==> config.mk <==
export PLATFORM = ihp-sg13g2
export DESIGN_NAME = md_seq_ctrl
export DESIGN_NICKNAME = d
export VERILOG_FILES = /design/src/rtl/md_seq_ctrl.sv
export SDC_FILE = /design/constraint.sdc
export NUM_CORES = 1
export LEC_CHECK = 0
export ABC_CLOCK_PERIOD_IN_PS = 3400
export BUFFER_PORTS_ARGS = -buffer_cell sg13g2_buf_2
export CORE_ASPECT_RATIO = 1.2
export CORE_MARGIN = 18
export CORE_UTILIZATION = 59
export CTS_BUF_LIST = sg13g2_buf_8
export DETAILED_ROUTE_END_ITERATION = 8
export GPL_TIMING_DRIVEN = 0
export PLACE_DENSITY = 0.88
export SETUP_SLACK_MARGIN = 0.5
export SLEW_MARGIN = 10
export SYNTH_ARGS = -nofsm -noshare
export SYNTH_HDL_FRONTEND = slang
export SYNTH_SLANG_ARGS = --single-unit
==> constraint.sdc <==
create_clock -name clk -period 3.4 [get_ports clk]
set_input_delay 0.34 -clock clk [delete_from_list [all_inputs] [get_ports clk]]
set_output_delay 0.34 -clock clk [all_outputs]
set_load 0.02 [all_outputs]
==> src/rtl/md_seq_ctrl.sv <==
// Multiply/divide sequencer: iterative 32-step shift-add multiplier and restoring
// divider that stalls IF/ID while busy and shares the reg_bank write port with WB.
module md_seq_ctrl #(
    parameter int WORD_WIDTH = 32,
    parameter int ADDR_WIDTH = 5
) (
    input  logic                  clk,
    input  logic                  rst_n,
    input  logic                  start_i,
    input  logic [2:0]            funct3_i,
    input  logic [WORD_WIDTH-1:0] op_a_i,
    input  logic [WORD_WIDTH-1:0] op_b_i,
    input  logic [ADDR_WIDTH-1:0] rd_addr_i,
    input  logic                  flush_i,
    input  logic                  wb_wen_i,
    input  logic [ADDR_WIDTH-1:0] wb_waddr_i,
    input  logic [WORD_WIDTH-1:0] wb_wdata_i,
    output logic                  rf_wen_o,
    output logic [ADDR_WIDTH-1:0] rf_waddr_o,
    output logic [WORD_WIDTH-1:0] rf_wdata_o,
    output logic                  stall_o,
    output logic                  busy_o
);

    localparam int W  = WORD_WIDTH;
    localparam int CW = $clog2(WORD_WIDTH);

    typedef enum logic [1:0] {IDLE, CALC, WRITE} state_t;

    state_t                state_q, state_d;
    logic [CW-1:0]         count_q, count_d;
    logic [2*W-1:0]        acc_q, acc_d;
    logic [W-1:0]          opa_q, opa_d;
    logic [W-1:0]          opb_q, opb_d;
    logic [2:0]            funct3_q, funct3_d;
    logic [ADDR_WIDTH-1:0] rd_q, rd_d;
    logic                  neg_q, neg_d;
    logic                  special_q, special_d;
    logic [W-1:0]          special_res_q, special_res_d;
    logic [W-1:0]          result_q, result_d;

    // Operand preparation for the instruction currently presented in ID
    logic          sign_a, sign_b, signed_a, signed_b, is_div;
    logic [W-1:0]  abs_a, abs_b;
    logic          neg_in, div_zero_in, ovf_in;

    always_comb begin
        sign_a      = op_a_i[W-1];
        sign_b      = op_b_i[W-1];
        is_div      = funct3_i[2];
        signed_a    = (funct3_i == 3'd1) || (funct3_i == 3'd2) ||
                      (funct3_i == 3'd4) || (funct3_i == 3'd6);
        signed_b    = (funct3_i == 3'd1) || (funct3_i == 3'd4) || (funct3_i == 3'd6);
        abs_a       = (signed_a && sign_a) ? (~op_a_i + 1'b1) : op_a_i;
        abs_b       = (signed_b && sign_b) ? (~op_b_i + 1'b1) : op_b_i;
        div_zero_in = is_div && (op_b_i == '0);
        ovf_in      = (funct3_i == 3'd4 || funct3_i == 3'd6) &&
                      (op_a_i == {1'b1, {(W-1){1'b0}}}) && (op_b_i == '1);
        case (funct3_i)
            3'd1, 3'd4: neg_in = sign_a ^ sign_b;
            3'd2, 3'd6: neg_in = sign_a;
            default:    neg_in = 1'b0;
        endcase
    end

    // One iteration of the multiply or divide datapath
    logic [W:0]     mul_sum;
    logic [W:0]     rem_sh;
    logic [W:0]     rem_diff;
    logic [2*W-1:0] acc_step;
    logic [2*W-1:0] prod_fix;
    logic [W-1:0]   quo_fix, rem_fix, calc_res;

    always_comb begin
        mul_sum  = {1'b0, acc_q[2*W-1:W]} + (acc_q[0] ? {1'b0, opa_q} : '0);
        rem_sh   = acc_q[2*W-1:W-1];
        rem_diff = rem_sh - {1'b0, opb_q};
        if (funct3_q[2]) begin
            if (!rem_diff[W])
                acc_step = {rem_diff[W-1:0], acc_q[W-2:0], 1'b1};
            else
                acc_step = {rem_sh[W-1:0], acc_q[W-2:0], 1'b0};
        end else begin
            acc_step = {mul_sum, acc_q[W-1:1]};
        end
        prod_fix = neg_q ? (~acc_step + 1'b1) : acc_step;
        quo_fix  = neg_q ? (~acc_step[W-1:0] + 1'b1) : acc_step[W-1:0];
        rem_fix  = neg_q ? (~acc_step[2*W-1:W] + 1'b1) : acc_step[2*W-1:W];
        case (funct3_q)
            3'd0:             calc_res = prod_fix[W-1:0];
            3'd1, 3'd2, 3'd3: calc_res = prod_fix[2*W-1:W];
            3'd4, 3'd5:       calc_res = quo_fix;
            default:          calc_res = rem_fix;
        endcase
    end

    always_comb begin
        state_d       = state_q;
        count_d       = count_q;
        acc_d         = acc_q;
        opa_d         = opa_q;
        opb_d         = opb_q;
        funct3_d      = funct3_q;
        rd_d          = rd_q;
        neg_d         = neg_q;
        special_d     = special_q;
        special_res_d = special_res_q;
        result_d      = result_q;
        rf_wen_o      = wb_wen_i;
        rf_waddr_o    = wb_waddr_i;
        rf_wdata_o    = wb_wdata_i;
        stall_o       = 1'b0;

        case (state_q)
            IDLE: begin
                stall_o = start_i;
                if (start_i && !flush_i) begin
                    state_d       = CALC;
                    count_d       = CW'(WORD_WIDTH - 1);
                    opa_d         = abs_a;
                    opb_d         = abs_b;
                    acc_d         = {{W{1'b0}}, is_div ? abs_a : abs_b};
                    funct3_d      = funct3_i;
                    rd_d          = rd_addr_i;
                    neg_d         = neg_in;
                    special_d     = div_zero_in || ovf_in;
                    // Divide-by-zero and overflow results are fixed; the loop still runs
                    if (div_zero_in)
                        special_res_d = funct3_i[1] ? op_a_i : '1;
                    else
                        special_res_d = funct3_i[1] ? '0 : {1'b1, {(W-1){1'b0}}};
                end
            end
            CALC: begin
                stall_o = 1'b1;
                if (flush_i) begin
                    state_d = IDLE;
                end else begin
                    acc_d   = acc_step;
                    count_d = count_q - 1'b1;
                    if (count_q == '0) begin
                        state_d  = WRITE;
                        result_d = special_q ? special_res_q : calc_res;
                    end
                end
            end
            WRITE: begin
                if (flush_i) begin
                    stall_o = 1'b1;
                    state_d = IDLE;
                end else if (wb_wen_i) begin
                    stall_o = 1'b1;
                end else begin
                    rf_wen_o   = (rd_q != '0);
                    rf_waddr_o = rd_q;
                    rf_wdata_o = result_q;
                    state_d    = IDLE;
                end
            end
            default: state_d = IDLE;
        endcase
    end

    assign busy_o = (state_q != IDLE);

    always_ff @(posedge clk or negedge rst_n) begin
        if (!rst_n) begin
            state_q       <= IDLE;
            count_q       <= '0;
            acc_q         <= '0;
            opa_q         <= '0;
            opb_q         <= '0;
            funct3_q      <= '0;
            rd_q          <= '0;
            neg_q         <= 1'b0;
            special_q     <= 1'b0;
            special_res_q <= '0;
            result_q      <= '0;
        end else begin
            state_q       <= state_d;
            count_q       <= count_d;
            acc_q         <= acc_d;
            opa_q         <= opa_d;
            opb_q         <= opb_d;
            funct3_q      <= funct3_d;
            rd_q          <= rd_d;
            neg_q         <= neg_d;
            special_q     <= special_d;
            special_res_q <= special_res_d;
            result_q      <= result_d;
        end
    end

endmodule

==> results of run 1 <==
-- final cells by class --
type	instances	share of cell area
Multi-Input combinational cell	2161	0.5248
Sequential cell	209	0.2350
Timing Repair Buffer	523	0.1198
Buffer	374	0.08837
Clock buffer	33	0.01787
Inverter	107	0.01358
Clock inverter	2	0.0005414
-- metrics by stage --
| stage | utilization | worst slack (ns) |
|---|---|---|
| CTS | 0.6914 | -0.4105 |
| global placement | 0.6173 | -0.4426 |
| global route | 0.7165 | -0.7876 |
| detailed placement | 0.6417 | -1.648 |
| floorplan | - | 0.5166 |
| finish | 0.7165 | -0.7165 |
-- power breakdown --
| part | internal (mW) | total [mW] | switching (mW) |
|---|---|---|---|
| sequential | 3.92 | 4.09 | 0.167 |
| clock | 0.723 | 1.43 | 0.707 |
| combinational | 3.55 | 8.31 | 4.75 |
| total | 8.19 | 13.8 | 5.63 |
-- layout by cell type, fill, tap and decap left out, drive strengths merged --
cell	n
nand2b	65
a22oi	59
buf	930
and2	55
or2	38
nand3b	17
nand4	36
or3	22
nand3	83
nor2	183
a221oi	61
inv	109
nor4	50
nor2b	78
or4	20
xnor2	119
and3	29
nand2	337
and4	11
o21ai	352
nor3	113
a21o	95
a21oi	156
xor2	69
dfrbpq	209
mux2	113
-- per-layer routing --
layer / part of all wire / global-route usage / wire length, um
Metal2: 0.36 / 0.4475 / 49710
Metal3: 0.35 / 0.2537 / 47290
Metal4: 0.27 / 0.1202 / 36610
Metal5: 0.019 / 0.0002980 / 2649
-- worst max-delay path: cells and delay by family, from the launching register on --
kind / cells / cell delay [ns]
compound gates: 9 / 1.51
buf+inv: 12 / 1.37
simple gates: 6 / 0.79
flops: 1 / 0.19
mux: 1 / 0.11
-- timing repair --
action,in CTS,in global routing
endpoints found under the setup margin,111,105
pin swaps,107,101
setup buffers,104,92
gates resized for setup,231,138
-- registers in the layout (all words and copies together) (netlist names) --
name	flops
acc_q	64
opa_q	32
opb_q	32
result_q	32
special_res_q	32
count_q	5
rd_q	5
funct3_q	3
state_q	2
neg_q	1
special_q	1
-- worst max path at each step --
| stage | start | endpoint | slack [ns] | cells past startpoint |
|---|---|---|---|---|
| after global placement | opb_q[16] | result_q[23] | -0.44 | 19 |
| after CTS | opb_q[16] | result_q[30] | -0.41 | 30 |
| final | acc_q[33] | result_q[23] | -0.72 | 28 |
| after detailed placement | funct3_q[2] | result_q[4] | -1.65 | 27 |
| after floorplan | acc_q[49] | result_q[30] | 0.52 | 22 |
| after global routing | acc_q[33] | result_q[30] | -0.79 | 30 |
-- cells by family (layout without fill, tap and decap cells) --
family | after synthesis | after routing | share of synthesized area
XOR/XNOR | 188 | 188 | 0.07490
AO/OA/AOI/OAI | 723 | 723 | 0.2016
buffers and inverters | 481 | 1039 | 0.1077
flip-flops | 209 | 209 | 0.2810
multiplexers | 113 | 113 | 0.05627
AND/OR/NAND/NOR | 1137 | 1137 | 0.2785
==> run summary, run 1 <==
status - complete, but fails checks
failing checks - setup timing
Hold Path Origin - rd_addr_i[3]
synth warn - 1
fin crit period - 4.117 ns
Layout Nets - 3522
worst clock skew - 0.01464 ns
initial antenna violation count - 0
global-route wire length before repair - 179600 um
synthesized net count - 2965
Reg2Reg Capture Point - result_q[23]
hold crit path type - in -> reg
most used cell, CP - o21ai_1
share of layout cells above drive strength 1 - 0.1652
overflow left after global routing - 0
area delta synth->final - 19.57%
Initial Utilization - 0.5992
CP Launch Type - flip-flop
pins over their fanout limit - 0
design area - 43570 sq um
Reg area - 10240 sq um
Via density - 8.036
MaxCap Viol Count - 0
CTS Root Cell - buf_8
Worst Max-Slew Pin Slew - 0.8488 ns
DP HPWL - 98520 um
Num CTS Buffers - 32
# clock sinks - 209
total power - 13.83 mW
Final Max Tran Viols - 0
Synth Cell Area - 36440 sq um
top cells by count, synth - o21ai_1, nand2_1, buf_1, dfrbpq_1, nor2_1
total negative slack - -18.19 ns
CP max stage delay - 0.34 ns
Max H-tree Level - 2
Taps Inserted - 0
CTS tree - done
fin cells - 3409
routability congestion estimate - 0.6800
post-route DRC violation count - 0
ANT nets after route - 0
clock slew at reported path FFs - 0.04 ns
I/O pin total - 154
r2r worst-path depth - 28
die area - 81020 sq um
max_slew headroom - 0.6615
1st-iter DRT viols - 4430
Max Freq - 242.9 MHz
end of the worst hold path - rd_q[3]
Top FF cell, synth - dfrbpq_1
Multi-input gate area - 22870 sq um
die width - 262.9 um
top cells by area in the synthesized netlist - dfrbpq_1, o21ai_1, nand2_1
Hold Crit Depth - 2
row count - 71
via count - 27390
power density over the cells - 317.3 nW/um^2
count leader, synth - o21ai_1
worst-path fanout max - 8
Final Hold Viols - 0
RSZ-0062 raised after global routing - yes
setup violators final - 32
drt first pass iters - 8
P_leak - 1449 nW
Yosys reg bits - 209
Worst EP arrival - 4.28 ns
CORE AREA - 60800 sq um
largest area contributor in the netlist - dfrbpq_1
Clock Path Buffers - 3
fillers - 2519
synth unique cells - 38
r2r startpoint - acc_q[33]
hold_buf cts - 0
Setup WS post-layout - -0.7165 ns
Synth top area share - 0.2810
Total GRT Usage - 0.1968
sequential area share after synthesis - 0.2810
number of global-route vias before repair - 23140
die height - 308.2 um
Post-DP Area - 39020 sq um
Ant. Diodes - 0
final worst-path cycle share - 1.211
count of input and output buffers - 121
Critical Path RT - 3.57 ns
VDD IR max - 9.306 mV
reg-to-reg setup timing slack - -0.72 ns
largest net degree at the start of global routing - 11
Hold WS - 0.2398 ns
Setup CP Type - reg -> reg
CP max-delay cell - a221oi_1
syn_area_per_cell - 12.78 sq um
Mapped Cells - 2851
DRT Wirelength - 136300 um
Avg WL per Cell - 39.97 um
Worst setup EP type - flip-flop
Clock Latency Late Sink - 0.30 ns
placed cell count - 3176
(Power assumes the default switching activity.)
==> run 2: changes to the inputs <==
GPL_TIMING_DRIVEN = unset   (was 0)
==> run summary, run 2 (synthesized netlist as in run 1, its figures left out) <==
most used cell, CP - buf_2
reg-to-reg setup timing slack - -0.10 ns
post-route DRC violation count - 0
MaxCap Viol Count - 0
max_slew headroom - 0.7328
worst path cell trace - xnor2_1, nand3_1, buf_2, nor4_2, or4_1, a21oi_2, a221oi_1, buf_8, buf_2, buf_8, o21ai_1, and3_1, nor4_2, buf_1, nand4_1, buf_2, buf_2, nor2_2, nand4_1, buf_1, nor2_2, o21ai_1, a22oi_1
routability congestion estimate - 0.6405
Via density - 7.641
pins over their fanout limit - 0
clock slew at reported path FFs - 0.04 ns
CP Launch Type - flip-flop
RSZ-0062 raised after global routing - yes
power density over the cells - 294.9 nW/um^2
1st-iter DRT viols - 3232
area delta synth->final - 12.08%
CORE AREA - 60800 sq um
CTS Root Cell - buf_8
clock network fraction of total power - 0.115
Clock Latency Late Sink - 0.28 ns
leading cell type in the layout, fill and taps excluded - buf_1
DP HPWL - 78470 um
VDD IR max - 9.670 mV
Critical Path RT - 3.55 ns
worst-path fanout max - 7
global-route wire length before repair - 149100 um
Total GRT Usage - 0.1556
register share of total power - 0.365
Comb pwr share - 0.519
Worst Max-Slew Pin Slew - 0.6701 ns
Setup CP Type - reg -> reg
initial antenna violation count - 0
die height - 308.2 um
overflow left after global routing - 0
max FFs per register - 64
share of layout cells above drive strength 1 - 0.1519
status - complete, but fails checks
Final Hold Viols - 0
hold_buf cts - 0
WL Metal4 - 20740 um
most frequent cells in the layout - buf_1, o21ai_1, nand2_1, buf_2, dfrbpq_1
DRT Wirelength - 106900 um
Multi-input gate area - 22970 sq um
Layout Nets - 3326
Worst EP arrival - 3.65 ns
Reg2Reg Capture Point - result_q[24]
Critical Path Start - acc_q[54]
P_leak - 1555 nW
Initial Utilization - 0.5992
fraction of power spent switching nets - 0.4017
switching power - 4.837 mW
Ant. Diodes - 0
r2r worst-path depth - 23
CP max stage delay - 0.25 ns
Max H-tree Level - 2
failing checks - setup timing
worst clock skew - 0.009874 ns
CTS tree - done
fin util - 0.6716
row count - 71
hold crit path type - in -> reg
fillers - 2728
dpl ws - -0.02412 ns
Final Max Tran Viols - 0
Max Freq - 285.7 MHz
fin cells - 3213
Largest Register - acc_q
WL Metal3 - 40220 um
largest net degree at the start of global routing - 9
Taps Inserted - 0
drt first pass iters - 6
Critical Path End - result_q[24]
r2r startpoint - acc_q[54]
setup violators final - 7
Num CTS Buffers - 32
Worst setup EP type - flip-flop
via count - 24550
CP max-delay cell - nand4_1
die area - 81020 sq um
Setup WS post-layout - -0.1008 ns
placed cell count - 2974
wire length on Metal2 - 45060 um
Reg area - 10310 sq um
ANT nets after route - 0
number of global-route vias before repair - 20970
I/O pin total - 154
internal power - 7.204 mW
Avg WL per Cell - 33.27 um
Clock Path Buffers - 3
# clock sinks - 209
final worst-path cycle share - 1.030
die width - 262.9 um
count of input and output buffers - 153
fin crit period - 3.501 ns
-- run 2: metal layers --
metal / share of wire / track usage
Metal5: 0.0082 / 0.001277
Metal2: 0.42 / 0.3886
Metal3: 0.38 / 0.2103
Metal4: 0.19 / 0.04648
-- run 2: final cells by class --
type,instances,share of cell area
Sequential cell,209,0.2525
Timing Repair Buffer,701,0.1508
Clock inverter,2,0.0005776
Multi-Input combinational cell,2161,0.5624
Clock buffer,33,0.01906
Inverter,107,0.01471
-- run 2: per-stage QoR --
step                hold WS, ns  TNS (ns)  power (mW)  instance area, sq um
finish                   0.2546   -0.3555       12.04                 40840
global route             0.2282    -1.529       12.46                 40840
CTS                      0.2281         0       11.08                 39040
detailed placement       0.2827  -0.03340       9.344                 37100
global placement         0.2765         0       9.124                 37100
floorplan                0.2619         0       8.199                 36440
-- run 2: worst min path at each step --
| stage | startpoint | endpoint | slack [ns] | cells past startpoint |
|---|---|---|---|---|
| after floorplan | result_q[5] | result_q[5] | 0.26 | 2 |
| after global placement | result_q[10] | result_q[10] | 0.28 | 2 |
| after detailed placement | result_q[3] | result_q[3] | 0.28 | 2 |
| after CTS | rd_addr_i[2] | rd_q[2] | 0.23 | 2 |
| after global routing | rd_addr_i[2] | rd_q[2] | 0.23 | 2 |
| final | rd_addr_i[2] | rd_q[2] | 0.25 | 2 |
-- run 2: critical path: cells and delay by family (launching register included) --
kind / cells / cell delay, ns
XOR/XNOR: 1 / 0.15
AND/OR/NAND/NOR: 9 / 1.46
flip-flops: 1 / 0.22
AO/OA/AOI/OAI: 5 / 0.51
buffers and inverters: 8 / 1.02
-- run 2: power groups by stage --
stage                     clock, mW  combinational, mW  sequential, mW
after CTS                      1.36               5.36            4.36
after global placement            0               4.78            4.34
final                          1.39               6.25            4.40
after floorplan                   0               4.15            4.05
after global routing           1.45               6.59            4.43
after detailed placement          0               4.97            4.38
-- run 2: repair_timing --
item | in CTS | in global routing
gates resized for setup | 111 | 160
setup buffers | 86 | 118
gates cloned | 0 | 0
hold endpoints to repair | 0 | 0
pin swaps | 92 | 133
setup endpoints to repair | 65 | 72
